--- src/rtl/btn_press_conditioner.sv ---
// rtl/btn_press_conditioner.sv - synchronise, debounce and qualify raw player buttons into single press events
module btn_press_conditioner #(
    parameter int N_BTN           = 3,
    parameter int DEBOUNCE_CYCLES = 50000,
    parameter int CNT_W           = 16
) (
    input  logic             clock,
    input  logic             reset,
    input  logic             enable,
    input  logic [N_BTN-1:0] btn_n,
    input  logic [1:0]       expected,
    output logic             press_valid,
    output logic [1:0]       press_idx,
    output logic             press_correct,
    output logic             multi_press,
    output logic             pressed
);

    typedef enum logic [1:0] {IDLE, DB_PRESS, HELD, DB_RELEASE} state_t;

    localparam logic [CNT_W-1:0] CNT_LAST = CNT_W'(DEBOUNCE_CYCLES - 1);

    logic [N_BTN-1:0] sync1, sync2, s;
    logic [N_BTN-1:0] cand, cand_nx;
    logic [CNT_W-1:0] cnt, cnt_nx;
    state_t           state, state_nx;
    logic             pressed_nx, valid_nx, multi_nx, correct_nx;
    logic [1:0]       idx_nx, cand_idx;
    logic             cand_onehot;

    // raw buttons are active-low and asynchronous; s is the pressed mask after two stages
    assign s = ~sync2;

    assign cand_onehot = (cand != '0) && ((cand & (cand - N_BTN'(1))) == '0);

    always_comb begin
        cand_idx = 2'd0;
        for (int i = 0; i < N_BTN; i++) begin
            if (cand[i]) cand_idx = 2'(i);
        end
    end

    always_comb begin
        state_nx   = state;
        cnt_nx     = cnt;
        cand_nx    = cand;
        pressed_nx = pressed;
        valid_nx   = 1'b0;
        multi_nx   = 1'b0;
        idx_nx     = press_idx;
        correct_nx = press_correct;
        if (!enable) begin
            // a press held across enable must be debounced again from scratch
            state_nx   = IDLE;
            cnt_nx     = '0;
            pressed_nx = 1'b0;
        end else begin
            case (state)
                IDLE: begin
                    if (s != '0) begin
                        cand_nx  = s;
                        cnt_nx   = '0;
                        state_nx = DB_PRESS;
                    end
                end
                DB_PRESS: begin
                    if (s != cand) begin
                        state_nx = IDLE;
                    end else if (cnt == CNT_LAST) begin
                        state_nx   = HELD;
                        pressed_nx = 1'b1;
                        if (cand_onehot) begin
                            valid_nx   = 1'b1;
                            idx_nx     = cand_idx;
                            correct_nx = (cand_idx == expected);
                        end else begin
                            multi_nx = 1'b1;
                        end
                    end else begin
                        cnt_nx = cnt + CNT_W'(1);
                    end
                end
                HELD: begin
                    if (s == '0) begin
                        cnt_nx   = '0;
                        state_nx = DB_RELEASE;
                    end
                end
                DB_RELEASE: begin
                    if (s != '0) begin
                        state_nx = HELD;
                    end else if (cnt == CNT_LAST) begin
                        state_nx   = IDLE;
                        pressed_nx = 1'b0;
                    end else begin
                        cnt_nx = cnt + CNT_W'(1);
                    end
                end
                default: state_nx = IDLE;
            endcase
        end
    end

    always_ff @(posedge clock) begin
        if (!reset) begin
            sync1         <= '1;
            sync2         <= '1;
            state         <= IDLE;
            cnt           <= '0;
            cand          <= '0;
            pressed       <= 1'b0;
            press_valid   <= 1'b0;
            multi_press   <= 1'b0;
            press_idx     <= 2'd0;
            press_correct <= 1'b0;
        end else begin
            sync1         <= btn_n;
            sync2         <= sync1;
            state         <= state_nx;
            cnt           <= cnt_nx;
            cand          <= cand_nx;
            pressed       <= pressed_nx;
            press_valid   <= valid_nx;
            multi_press   <= multi_nx;
            press_idx     <= idx_nx;
            press_correct <= correct_nx;
        end
    end

endmodule
--- config.mk ---
export PLATFORM = asap7
export DESIGN_NAME = btn_press_conditioner
export DESIGN_NICKNAME = d
export VERILOG_FILES = /design/src/rtl/btn_press_conditioner.sv
export SDC_FILE = /design/constraint.sdc
export NUM_CORES = 1
export LEC_CHECK = 0
export BUFFER_PORTS_ARGS = -buffer_cell BUFx4_ASAP7_75t_R
export CORE_MARGIN = 0.75
export CORE_UTILIZATION = 55
export CORNER = BC
export DETAILED_ROUTE_END_ITERATION = 8
export GPL_ROUTABILITY_DRIVEN = 0
export MAX_ROUTING_LAYER = M5
export PLACE_DENSITY = 0.78
export SLEW_MARGIN = 20
export SYNTH_ARGS = -nofsm -noshare
export SYNTH_HDL_FRONTEND = slang
export SYNTH_SLANG_ARGS = --single-unit
export TNS_END_PERCENT = 100
--- constraint.sdc ---
# times in ps, capacitances in fF
create_clock -name clock -period 227 [get_ports clock]
set_input_delay 45.4 -clock clock [delete_from_list [all_inputs] [get_ports clock]]
set_output_delay 45.4 -clock clock [all_outputs]
set_load 2 [all_outputs]
-- Word-level counts from Yosys, hierarchy flattened
Cells that the tools add are included.
- add/sub/neg operators: 2
- eq/ne operators: 14
- muxes and demuxes: 22
- bitwise operators: 7
- reductions and logical operators: 14
- operator list (kind ; number):
    16-bit two-way mux ; 5
    16-bit one-hot mux with 4 select lines ; 1
    16-bit by 1-bit adder with 16-bit output (second input constant) ; 1
    16-bit equality test (second input constant) ; 1
    2-bit two-way mux ; 7
    2-bit != test (second input constant) ; 6
    5-bit AND reduction ; 2
    2-bit one-hot mux with 4 select lines ; 1
    4-bit AND reduction ; 2
    1-bit two-way mux ; 7
    3-bit zero test ; 2
    3-bit != test (second input constant) ; 2
    3-bit nonzero test ; 2
    1-bit NOT ; 5
    5-bit OR reduction ; 1
    2-bit equality test (second input constant) ; 2
    3-bit AND ; 1
    3-bit != test ; 1
    3-bit NOT ; 1
    3-bit AND reduction ; 1
    3-bit by 1-bit subtractor with 3-bit output (second input constant) ; 1
    2-bit by 1-bit equality test with 1-bit output (second input constant) ; 1
    2-bit equality test ; 1
    2-bit zero test ; 1
    other kinds (4) ; 4
- register bits after elaboration: 33
- output and inout port bits: 6

-- Depth between registers and ports, before layout
Gate-level depths: netlist of the first run.
- depth after elaboration: 5
- depth in mapped cells: 7

-- Least setup slack after synthesis of the first run
Ideal clock, no wire load.
- path kind: reg2reg
- start point: register cnt[0]
- end point: register cnt[15]
- setup time: 14.3 ps
- arrival: 200.4 ps
- data required time: 212.7 ps
- path slack: 12.3 ps
- stages on the path, launching flop included: 7
- path buffers: 1
- path through: DFFHQNx1 -> BUFx6f -> OR4x2 -> OR5x1 -> OR5x1 -> OR4x1 -> OAI21x1
- longest elaborated chain between the ends: 4
- elaborated cells on any way between the ends: 6
- those cells by class: 1 x add/sub; 1 x eq/ne; 4 x mux
- RTL lines (what ; line ; text):
    start, declared ; 25 ; logic [CNT_W-1:0] cnt, cnt_nx;
    start signal, assigned ; 120 ; cnt <= cnt_nx;
    16-bit by 1-bit adder with 16-bit output or 16-bit equality test (tied branches) ; -- ;
    16-bit two-way mux * ; 69, 92 ;
    16-bit two-way mux (on tied branches) ; 90, 67 ;
    16-bit one-hot mux with 4 select lines * ; 58 ; case (state)
Mark *: on every way between the ends. The rest lies on a longest branch, timed or not. The select of a mux whose other input is x is not followed.
A chain may end at the register's enable or synchronous reset.

-- Worst setup path after layout of the first run
- start point: register cnt[1]
- end point: register cnt[15]
The elaborated chain is that of the path after synthesis.

==> results of run 1 <==
-- metal layers --
metal  vias up  GRT usage (%)
M1         789              -
M2        1038          18.86
M3          99          17.59
M4          13          2.267
M5           0          2.945
M6           0              -
M7           -              -
-- synthesized netlist by cell type (all sizes together) (2+ instances only) --
| cell type | instances |
|---|---|
| OA21 | 7 |
| XNOR2 | 2 |
| AO32 | 6 |
| AOI21 | 4 |
| XOR2 | 4 |
| OR4 | 7 |
| AO31 | 2 |
| AND3 | 16 |
| NOR2 | 10 |
| AO21 | 3 |
| OAI21 | 3 |
| AND4 | 5 |
| BUF | 13 |
| AO221 | 2 |
| OR3 | 16 |
| OR5 | 2 |
| AOI221 | 2 |
| OR2 | 4 |
| OA211 | 7 |
| DFFHQN | 33 |
| AND2 | 8 |
| NAND3 | 3 |
| AND5 | 6 |
| INV | 27 |
| NOR3 | 3 |
| NAND2 | 13 |
-- layout make-up --
type | count | share of cell area, %
flip-flops and latches | 33 | 31.21
inverters | 27 | 3.830
multi-input cells | 137 | 48.18
clock buffers | 7 | 2.979
well taps | 50 | 4.728
clock inverters | 1 | 0.2364
repair buffers | 29 | 8.842
-- sequential cells by signal, summed over array words and instances, names as in the netlist --
name           flops
cnt               16
multi_press        1
press_idx          2
cand               3
pressed            1
sync1              3
press_correct      1
sync2              3
press_valid        1
state              2
-- power by group --
part / internal (W) / switching (W)
sequential: 0.000221 / 0.00000330
combinational: 0.0000289 / 0.0000328
clock: 0.000101 / 0.0000823
-- final timing paths --
kind / startpoint / to / slack [ps] / cells after the start
max reg2reg: cnt[1] / cnt[15] / 3 / 5
max: cnt[1] / cnt[15] / 3 / 5
min: btn_n[0] / sync1[0] / 19 / 3
min reg2reg: sync1[1] / sync2[1] / 31 / 1
-- worst max-delay path, stage by stage (launching register included) --
cell and delay [ps]:
DFFHQNx1 51, OR4x2 43, OR5x1 48, OR5x1 35, OR4x1 30, OAI21x1 7
-- cell families (layout without fill, tap and decap cells) --
logic type | Yosys count | after routing | synth area share [%]
AOI/OAI and AO/OA | 38 | 38 | 17.88
and+or+nand+nor | 93 | 93 | 34.02
xor gates and xnor gates | 6 | 6 | 3.653
DFF | 33 | 33 | 35.99
buffers and inverters | 40 | 64 | 8.451
-- per-stage QoR --
stage,hold slack (ps),area (sq um)
final,18.73,30.84
after global routing,16.66,30.84
after CTS,18.55,30.84
after detailed placement,30.70,29.85
after global placement,30.45,29.85
after floorplan,30.38,26.74
==> impl_results.md, run 1 <==
* Die height at 8.472 microns
* Tot GR Track Use at 11.17%
* Pre-CTS WS at between 7 and 8 ps
* Final Skew at ~4.7 ps
* Yosys top cell area share at 35.99%
* Cts repair resizes at 0
* Fin crit share at 98.73%
* N_diodes at 0
* Input/output buffers at 13
* Die Footprint at 71.77 sq um
* Worst-Skew Late Latency at about 39 ps
* Area occupied by multi-input gates at ~15 sq um
* Final Hold Fails at 0
* First-pass GRT wire length at approximately 760 microns
* CTS Buf Count at 5
* Top cells by area, synth: DFFHQNx1, AND3x1, OR3x1
* Fillers at 258
* Initial core utilization at 56.87%
* Fin nets at 241
* Design Power at 0.0004697 W
* Post-CTS Setup Inserts at 0
* Fmax achieved at 4.462 GHz
* # Max-Cap Violations at 0
* Dominant cell type by area after synthesis: DFFHQNx1
* Slew margin rel. at between 70% and 80%
* Drt pass-1 iters at 4
* DR vias/cell at 6.827
* Arr. time, crit path at 254 ps
* Wirelength per Cell at ~1.6 microns
* Final setup fails at 0
* Number of global-route vias before repair at 1,814
* Post-synthesis sequential area ratio at 35.99%
* Clock slew at reported path FFs at 26 ps
* Critical setup path kind: flop to flop
* M3 Wirelength at 239 microns
* Clock sink count at 33
* Die width at 8.472 microns
* Commonest non-fill, non-tap cell in the layout: DFFHQNx1
* Clock Path Buffers at 2
* Final std cells w/o fill at 284
* Core Footprint at 47.02 sq um
* HPWL after DPL at ~350 microns
* Remaining DRCs at 0
* Leading register cell type out of synthesis: DFFHQNx1
* GRT Residual Overflow at 0
* Row cnt at 25
* Initial drt markers at 25
* Htree depth at 2
* Final Max Tran Viols at 0
* Root Driver: BUFx2
* Post-layout util at 65.58%
* Post-synth cell types at 34
* Synthesized netlist cell count at 210
* Vias at 1,939
* Commonest cells after routing, fill and taps aside: DFFHQNx1, INVx1, AND3x1, BUFx3, OR3x1
* Fraction of layout cells with a size suffix above 1 at 31.62%
* Syn nets at 218
* Least-Margin Pin Slew at 77.95 ps
* Worst hold path type: input pin to flop
* Crit path launch type: flop
* Async set-reset flop share out of synthesis at 0%
* M4 WL post-DR at ~33 microns
* Uppermost layer routed: M5
* Synth-to-layout area growth at 15.32%
* # IOs at 14
* Post-route ant nets at 0
* WP data required at 256 ps
* Crit Path Max Fanout at 6
* Final WL at 463 microns
* Placed cells at 276
* Max VDD drop at roughly 3100 uV
* CP endpoint kind: flop
* Largest net degree at the start of global routing at 16
* Mean Syn Cell Area at 0.1273 sq um
* Final Critical Period at 224.1 ps
* Post-CTS Hold Buffers at 0
* CTS tree: done
* Sequential cell area at ~9.6 sq um
* Leak at 20.43 nW
* Status: completed
* Pwr per Cell Area at 15,230 nW/um^2
* Setup ws final at 2.873 ps
* Unrepaired setup endpoints after global routing: no
* FF+latch count, synth at 33
* Mapped cell area at 26.74 sq um
* Wl on M2 at between 150 and 200 microns
* Synth Warn # at 1
* Fin Setup TNS at 0 ps
Power figures use the tool's default switching activity.
==> inputs of run 2 (changes only) <==
--- a/config.mk
+++ b/config.mk
@@ -6,13 +6,15 @@
 export NUM_CORES = 1
 export LEC_CHECK = 0
 export BUFFER_PORTS_ARGS = -buffer_cell BUFx4_ASAP7_75t_R
-export CORE_MARGIN = 0.75
-export CORE_UTILIZATION = 55
+export CELL_PAD_IN_SITES_DETAIL_PLACEMENT = 1
+export CELL_PAD_IN_SITES_GLOBAL_PLACEMENT = 1
+export CORE_MARGIN = 1
+export CORE_UTILIZATION = 48
 export CORNER = BC
 export DETAILED_ROUTE_END_ITERATION = 8
 export GPL_ROUTABILITY_DRIVEN = 0
 export MAX_ROUTING_LAYER = M5
-export PLACE_DENSITY = 0.78
+export PLACE_DENSITY = 0.84
 export SLEW_MARGIN = 20
 export SYNTH_ARGS = -nofsm -noshare
 export SYNTH_HDL_FRONTEND = slang
==> run 2 against run 1 <==
- die area is 25% higher
- design area is 0.28% lower
- first-iteration DRC count stayed put
- sequential power hardly changed
- critical path type unchanged
- largest cell class unchanged
==> impl_results.md, run 2 (synthesis results as in run 1) <==
* Status: completed
* Clock slew at reported path FFs at 21 ps (-4 ps)
* Least-Margin Pin Slew at 66.53 ps (-11.42 ps)
* Cts repair resizes at 0 (unchanged)
* Core Footprint at 53.93 sq um (+15%)
* Fmax achieved at 4.634 GHz (+3.9%)
* # IOs at 14 (unchanged)
* WP data required at 254 ps (-3 ps)
* Die width at 9.463 microns (+12%)
* Final setup fails at 0 (unchanged)
* Max VDD drop at 2789 uV (-11%)
* Die Footprint at 89.55 sq um (+25%)
* Crit path launch type: flop
* DR vias/cell at 6.817 (-0.16%)
* Design Power at 0.0004072 W (-13%)
* Post-CTS Setup Inserts at 0 (unchanged)
* Slew margin rel. at 79.21% (+3.6 points)
* Drt pass-1 iters at 3 (-1)
* Clock Path Buffers at 2 (unchanged)
* Setup ws final at 11.21 ps (+8.340 ps)
* HPWL after DPL at 379.6 microns (+9.6%)
* CP endpoint kind: flop
* Fillers at 406 (+57%)
* Initial core utilization at 49.58% (-7.3 points)
* Post-route ant nets at 0 (unchanged)
* Clock sink count at 33 (unchanged)
* CTS Buf Count at 5 (unchanged)
* Post-CTS Hold Buffers at 0 (unchanged)
* Final Skew at 3.832 ps (-0.8719 ps)
* Switching Share at 27.07% (+1.9 points)
* Fin crit share at 95.06% (-3.7 points)
* Clock share of power at 29.2% (-9.8 points)
* First-pass GRT wire length at 849 microns (+12%)
* Final Critical Period at 215.8 ps (-8.340 ps)
* Commonest non-fill, non-tap cell in the layout: DFFHQNx1
* Final std cells w/o fill at 289 (+1.8%)
* Post-layout util at 57.02% (-8.6 points)
* # Max-Cap Violations at 0 (unchanged)
* Pwr per Cell Area at 13,240 nW/um^2 (-13%)
* CTS tree: done
* Number of global-route vias before repair at 1,819 (+0.28%)
* Crit Path Max Fanout at 11 (+5)
* Biggest register: cnt
* Net Sw Power at 0.0001102 W (-6.9%)
* Die height at 9.463 microns (+12%)
* Area occupied by multi-input gates at 14.86 sq um (unchanged)
* Commonest cells after routing, fill and taps aside: DFFHQNx1, INVx1, BUFx3, AND3x1, OR3x1
* Leak at 20.29 nW (-0.67%)
* Htree depth at 2 (unchanged)
* Fraction of layout cells with a size suffix above 1 at 31.91% (+0.29 points)
* Wirelength per Cell at 1.761 microns (+8.0%)
* Pre-CTS WS at 13.40 ps (+6.036 ps)
* Remaining DRCs at 0 (unchanged)
* Sequential share of power at 55.1% (+7.3 points)
* Final WL at 509 microns (+9.9%)
* Input/output buffers at 13 (unchanged)
* Arr. time, crit path at 243 ps (-11 ps)
* Tot GR Track Use at 9.819% (-1.4 points)
* Unrepaired setup endpoints after global routing: no
* Initial drt markers at 25 (unchanged)
* GRT Residual Overflow at 0 (unchanged)
* Placed cells at 282 (+2.2%)
* Row cnt at 27 (+8.0%)
* Largest net degree at the start of global routing at 16 (unchanged)
* Comb power frac at 15.8% (+2.7 points)
* Sequential cell area at 9.623 sq um (unchanged)
* Fin nets at 243 (+0.83%)
* Final Hold Fails at 0 (unchanged)
* Worst-Skew Late Latency at 38 ps (about the same)
* Critical setup path kind: flop to flop
* Final Max Tran Viols at 0 (unchanged)
* Fin Setup TNS at 0 ps (unchanged)
* Max FFs per register at 16 (unchanged)
* Worst hold path type: input pin to flop
* Synth-to-layout area growth at 14.99%
* N_diodes at 0 (unchanged)
* Internal at 0.0002970 W (-15%)
* Vias at 1,970 (+1.6%)
* Root Driver: BUFx2
==> run 2: critical path, cell delays in order (launching register included) <==
cell      delay [ps]
DFFHQNx1          48
XOR2x2            29
AND5x1            35
NOR3x1            35
OR3x4             46
AOI221x1          11
==> run 2: power groups by stage <==
stage | combinational, W | clock, W | sequential, W
2_1_floorplan | 0.0000508 | 0 | 0.000233
3_3_place_gp | 0.0000630 | 0 | 0.000233
5_1_grt | 0.0000668 | 0.000127 | 0.000224
4_1_cts | 0.0000639 | 0.000121 | 0.000224
6_report | 0.0000642 | 0.000119 | 0.000224
3_5_place_dp | 0.0000636 | 0 | 0.000233
==> run 2: path summary, 6_finish.rpt <==
check                           startpoint       end  depth (start not counted)  slack (ps)
worst max-delay path               cand[2]   cnt[12]                          5          11
worst min-delay path              btn_n[2]  sync1[2]                          3          21
worst max register to register     cand[2]   cnt[12]                          5          11
worst min register to register    sync1[2]  sync2[2]                          1          31
==> run 2: area by class of cell <==
cell class / instances / share of cell area, %
inverter: 27 / 3.841
timing repair buffer: 31 / 9.625
clock buffer: 7 / 1.802
multi-input combinational: 137 / 48.32
sequential: 33 / 31.29
tap: 54 / 5.121
==> run 2: through the flow <==
stage / hold slack (ps) / area (sq um)
final: 20.54 / 30.75
after CTS: 19.55 / 30.75
after floorplan: 30.38 / 26.74
after detailed placement: 30.84 / 30.20
after global routing: 18.53 / 30.75
after global placement: 30.47 / 30.20
==> run 2: routing by layer <==
layer | vias to the layer above | track usage (%) | wire (microns)
M7 | - | - | 0
M6 | 0 | - | 0
M5 | 0 | 2.368 | 11
M4 | 16 | 2.405 | 40
M3 | 94 | 14.55 | 243
M2 | 1068 | 17.40 | 214
M1 | 792 | - | -
==> inputs of run 3 (changes only) <==
--- a/config.mk
+++ b/config.mk
@@ -9,12 +9,13 @@
 export CELL_PAD_IN_SITES_DETAIL_PLACEMENT = 1
 export CELL_PAD_IN_SITES_GLOBAL_PLACEMENT = 1
 export CORE_MARGIN = 1
-export CORE_UTILIZATION = 48
+export CORE_UTILIZATION = 49
 export CORNER = BC
+export CTS_BUF_LIST = BUFx8_ASAP7_75t_R
 export DETAILED_ROUTE_END_ITERATION = 8
 export GPL_ROUTABILITY_DRIVEN = 0
 export MAX_ROUTING_LAYER = M5
-export PLACE_DENSITY = 0.84
+export PLACE_DENSITY = 0.86
 export SLEW_MARGIN = 20
 export SYNTH_ARGS = -nofsm -noshare
 export SYNTH_HDL_FRONTEND = slang
==> run 3 against run 2 <==
- sequential power about the same
- cell count increased by 1.0%
- sequential share of layout area decreased by 0.64 points
- fmax decreased by 0.76%
- clock skew decreased by 1.6 ps
- clock-buffer cell count decreased by 2
- non-clock buffer count increased by 2
- clock power increased by 59%
- hold slack improved by 2.6 ps
- critical endpoint is now cnt[15]
==> impl_results.md, run 3 (synthesis results as in run 1) <==
* Status: completed
* HPWL after DPL at 385.3 microns (+1.5%)
* GRT Residual Overflow at 0 (unchanged)
* Placed cells at 284 (+0.71%)
* FF-to-FF path depth at 5 (unchanged)
* Unrepaired setup endpoints after global routing: no
* Worst-Skew Late Latency at 36 ps (-2 ps)
* Clock sink count at 33 (unchanged)
* Crit path depth at 5 (unchanged)
* Drt pass-1 iters at 4 (+1)
* Cts repair resizes at 0 (unchanged)
* Die width at 9.387 microns (-0.80%)
* Final Hold Fails at 0 (unchanged)
* Final WL at 532 microns (+4.5%)
* Htree depth at 2 (unchanged)
* CP cell instances: OR4x2, OR5x1, OR5x1, OR4x1, OAI21x1
* Remaining DRCs at 0 (unchanged)
* Post-CTS Hold Buffers at 0 (unchanged)
* Fraction of layout cells with a size suffix above 1 at 32.77% (+0.86 points)
* Commonest non-fill, non-tap cell in the layout: DFFHQNx1
* Fin crit share at 95.79% (+0.73 points)
* Initial core utilization at 49.95% (+0.36 points)
* Row cnt at 27 (unchanged)
* WP data required at 253 ps (about the same)
* Post-CTS Setup Inserts at 0 (unchanged)
* Die Footprint at 88.12 sq um (-1.6%)
* Fillers at 394 (-3.0%)
* Pwr per Cell Area at 15,280 nW/um^2 (+15%)
* Slew margin rel. at 79.00% (-0.21 points)
* Max VDD drop at 3428 uV (+23%)
* Root Driver: BUFx8
* Fin Setup TNS at 0 ps (unchanged)
* First-pass GRT wire length at 877 microns (+3.3%)
* Crit path launch type: flop
* Initial drt markers at 29 (+16%)
* DR vias/cell at 6.812 (about the same)
* Largest net degree at the start of global routing at 16 (unchanged)
* Worst setup endpoint: cnt[15]
* Final Critical Period at 217.4 ps (+1.660 ps)
* Synth-to-layout area growth at 17.39%
* Final Skew at 2.280 ps (-1.552 ps)
* Final Max Tran Viols at 0 (unchanged)
* Reg2reg start: cnt[1]
* Critical Path Most Common Cell: OR5x1
* # Max-Cap Violations at 0 (unchanged)
* N_diodes at 0 (unchanged)
* Tot GR Track Use at 10.16% (+0.34 points)
* Clock slew at reported path FFs at 13 ps (-9 ps)
* Crit Path Max Fanout at 6 (-5)
* Commonest cells after routing, fill and taps aside: DFFHQNx1, INVx1, BUFx3, AND3x1, OR3x1
* R2R Path End: cnt[15]
* Fmax achieved at 4.599 GHz (-0.76%)
* Final setup fails at 0 (unchanged)
* Fin nets at 245 (+0.82%)
* Die height at 9.387 microns (-0.80%)
* Core Footprint at 53.54 sq um (-0.73%)
* Slowest CP cell: OR5x1
* Max FFs per register at 16 (unchanged)
* Slowest cell delay on critical path at 48 ps (about the same)
* CTS Buf Count at 5 (unchanged)
* # IOs at 14 (unchanged)
* CP endpoint kind: flop
* Leak at 20.99 nW (+3.5%)
* Number of global-route vias before repair at 1,847 (+1.5%)
* Worst reg-to-reg setup slack at 10 ps (-2 ps)
* Input/output buffers at 13 (unchanged)
* Arr. time, crit path at 243 ps (about the same)
* Clock Path Buffers at 2 (unchanged)
* Post-route ant nets at 0 (unchanged)
* Biggest register: cnt
* CP startpoint: cnt[1]
* CTS tree: done
* Wirelength per Cell at 1.822 microns (+3.4%)
* Worst hold path type: input pin to flop
* CP bufs+invs at 0 (unchanged)
* Final std cells w/o fill at 292 (+1.0%)
* CP top delay family: simple AND/OR/NAND/NOR gates
* Critical setup path kind: flop to flop
* Vias at 1,989 (+0.96%)
* Least-Margin Pin Slew at 67.20 ps (+0.6719 ps)
run 3: cell types whose count changed in the layout (fill, tap and decap cells not counted):
cell	previous run	this run
INVx2	0	1
BUFx6f	1	0
BUFx4f	1	0
INVx3	0	2
BUFx3	17	20
BUFx2	6	0
BUFx8	0	5
run 3: routing by layer:
layer | routed length (microns) | track usage (%) | up-vias
M7 | 0 | - | -
M6 | 0 | - | 0
M5 | 14 | 2.483 | 0
M4 | 39 | 2.469 | 15
M3 | 263 | 15.45 | 89
M2 | 215 | 17.54 | 1088
M1 | - | - | 797
run 3: layout make-up:
| class | instances | area, sq um | share of cell area [%] |
|---|---|---|---|
| Sequential cell | 33 | 9.623 | 30.65 |
| Timing Repair Buffer | 33 | 3.076 | 9.800 |
| Clock inverter | 3 | 0.2041 | 0.6503 |
| Tap cell | 54 | 1.575 | 5.016 |
| Multi-Input combinational cell | 137 | 14.86 | 47.33 |
| Inverter | 27 | 1.181 | 3.762 |
| Clock buffer | 5 | 0.8748 | 2.787 |
run 3: worst min-delay path, cell delays in order:
cell and delay [ps]:
BUFx4 15, INVx1 5, NAND2x1 5
run 3: through the flow:
stage	hold WS, ps	setup WS [ps]	util, %	total power [W]	area, sq um
floorplan	30.38	12.25	-	0.0002843	26.74
global placement	30.44	12.88	56.62	0.0002963	30.31
detailed placement	30.79	12.99	56.62	0.0002969	30.31
CTS	23.58	11.32	58.63	0.0004829	31.39
global route	22.76	5.966	58.63	0.0004906	31.39
finish	23.11	9.554	58.63	0.0004797	31.39
run 3: where the power goes:
part / total [W] / switching [W] / internal (W) / leakage, nW
Combinational: 0.0000643 / 0.0000345 / 0.0000299 / 14.8
Sequential: 0.000226 / 0.00000275 / 0.000223 / 5.26
Clock: 0.000189 / 0.0000837 / 0.000105 / 0.892
Total: 0.000480 / 0.000121 / 0.000359 / 21.0
run 3: worst min-delay path by stage:
stage / startpoint / end / cells after the start
floorplan: sync1[0] / sync2[0] / 1
global placement: sync1[2] / sync2[2] / 1
detailed placement: sync1[2] / sync2[2] / 1
CTS: btn_n[2] / sync1[2] / 3
global route: btn_n[2] / sync1[2] / 3
finish: btn_n[2] / sync1[2] / 3
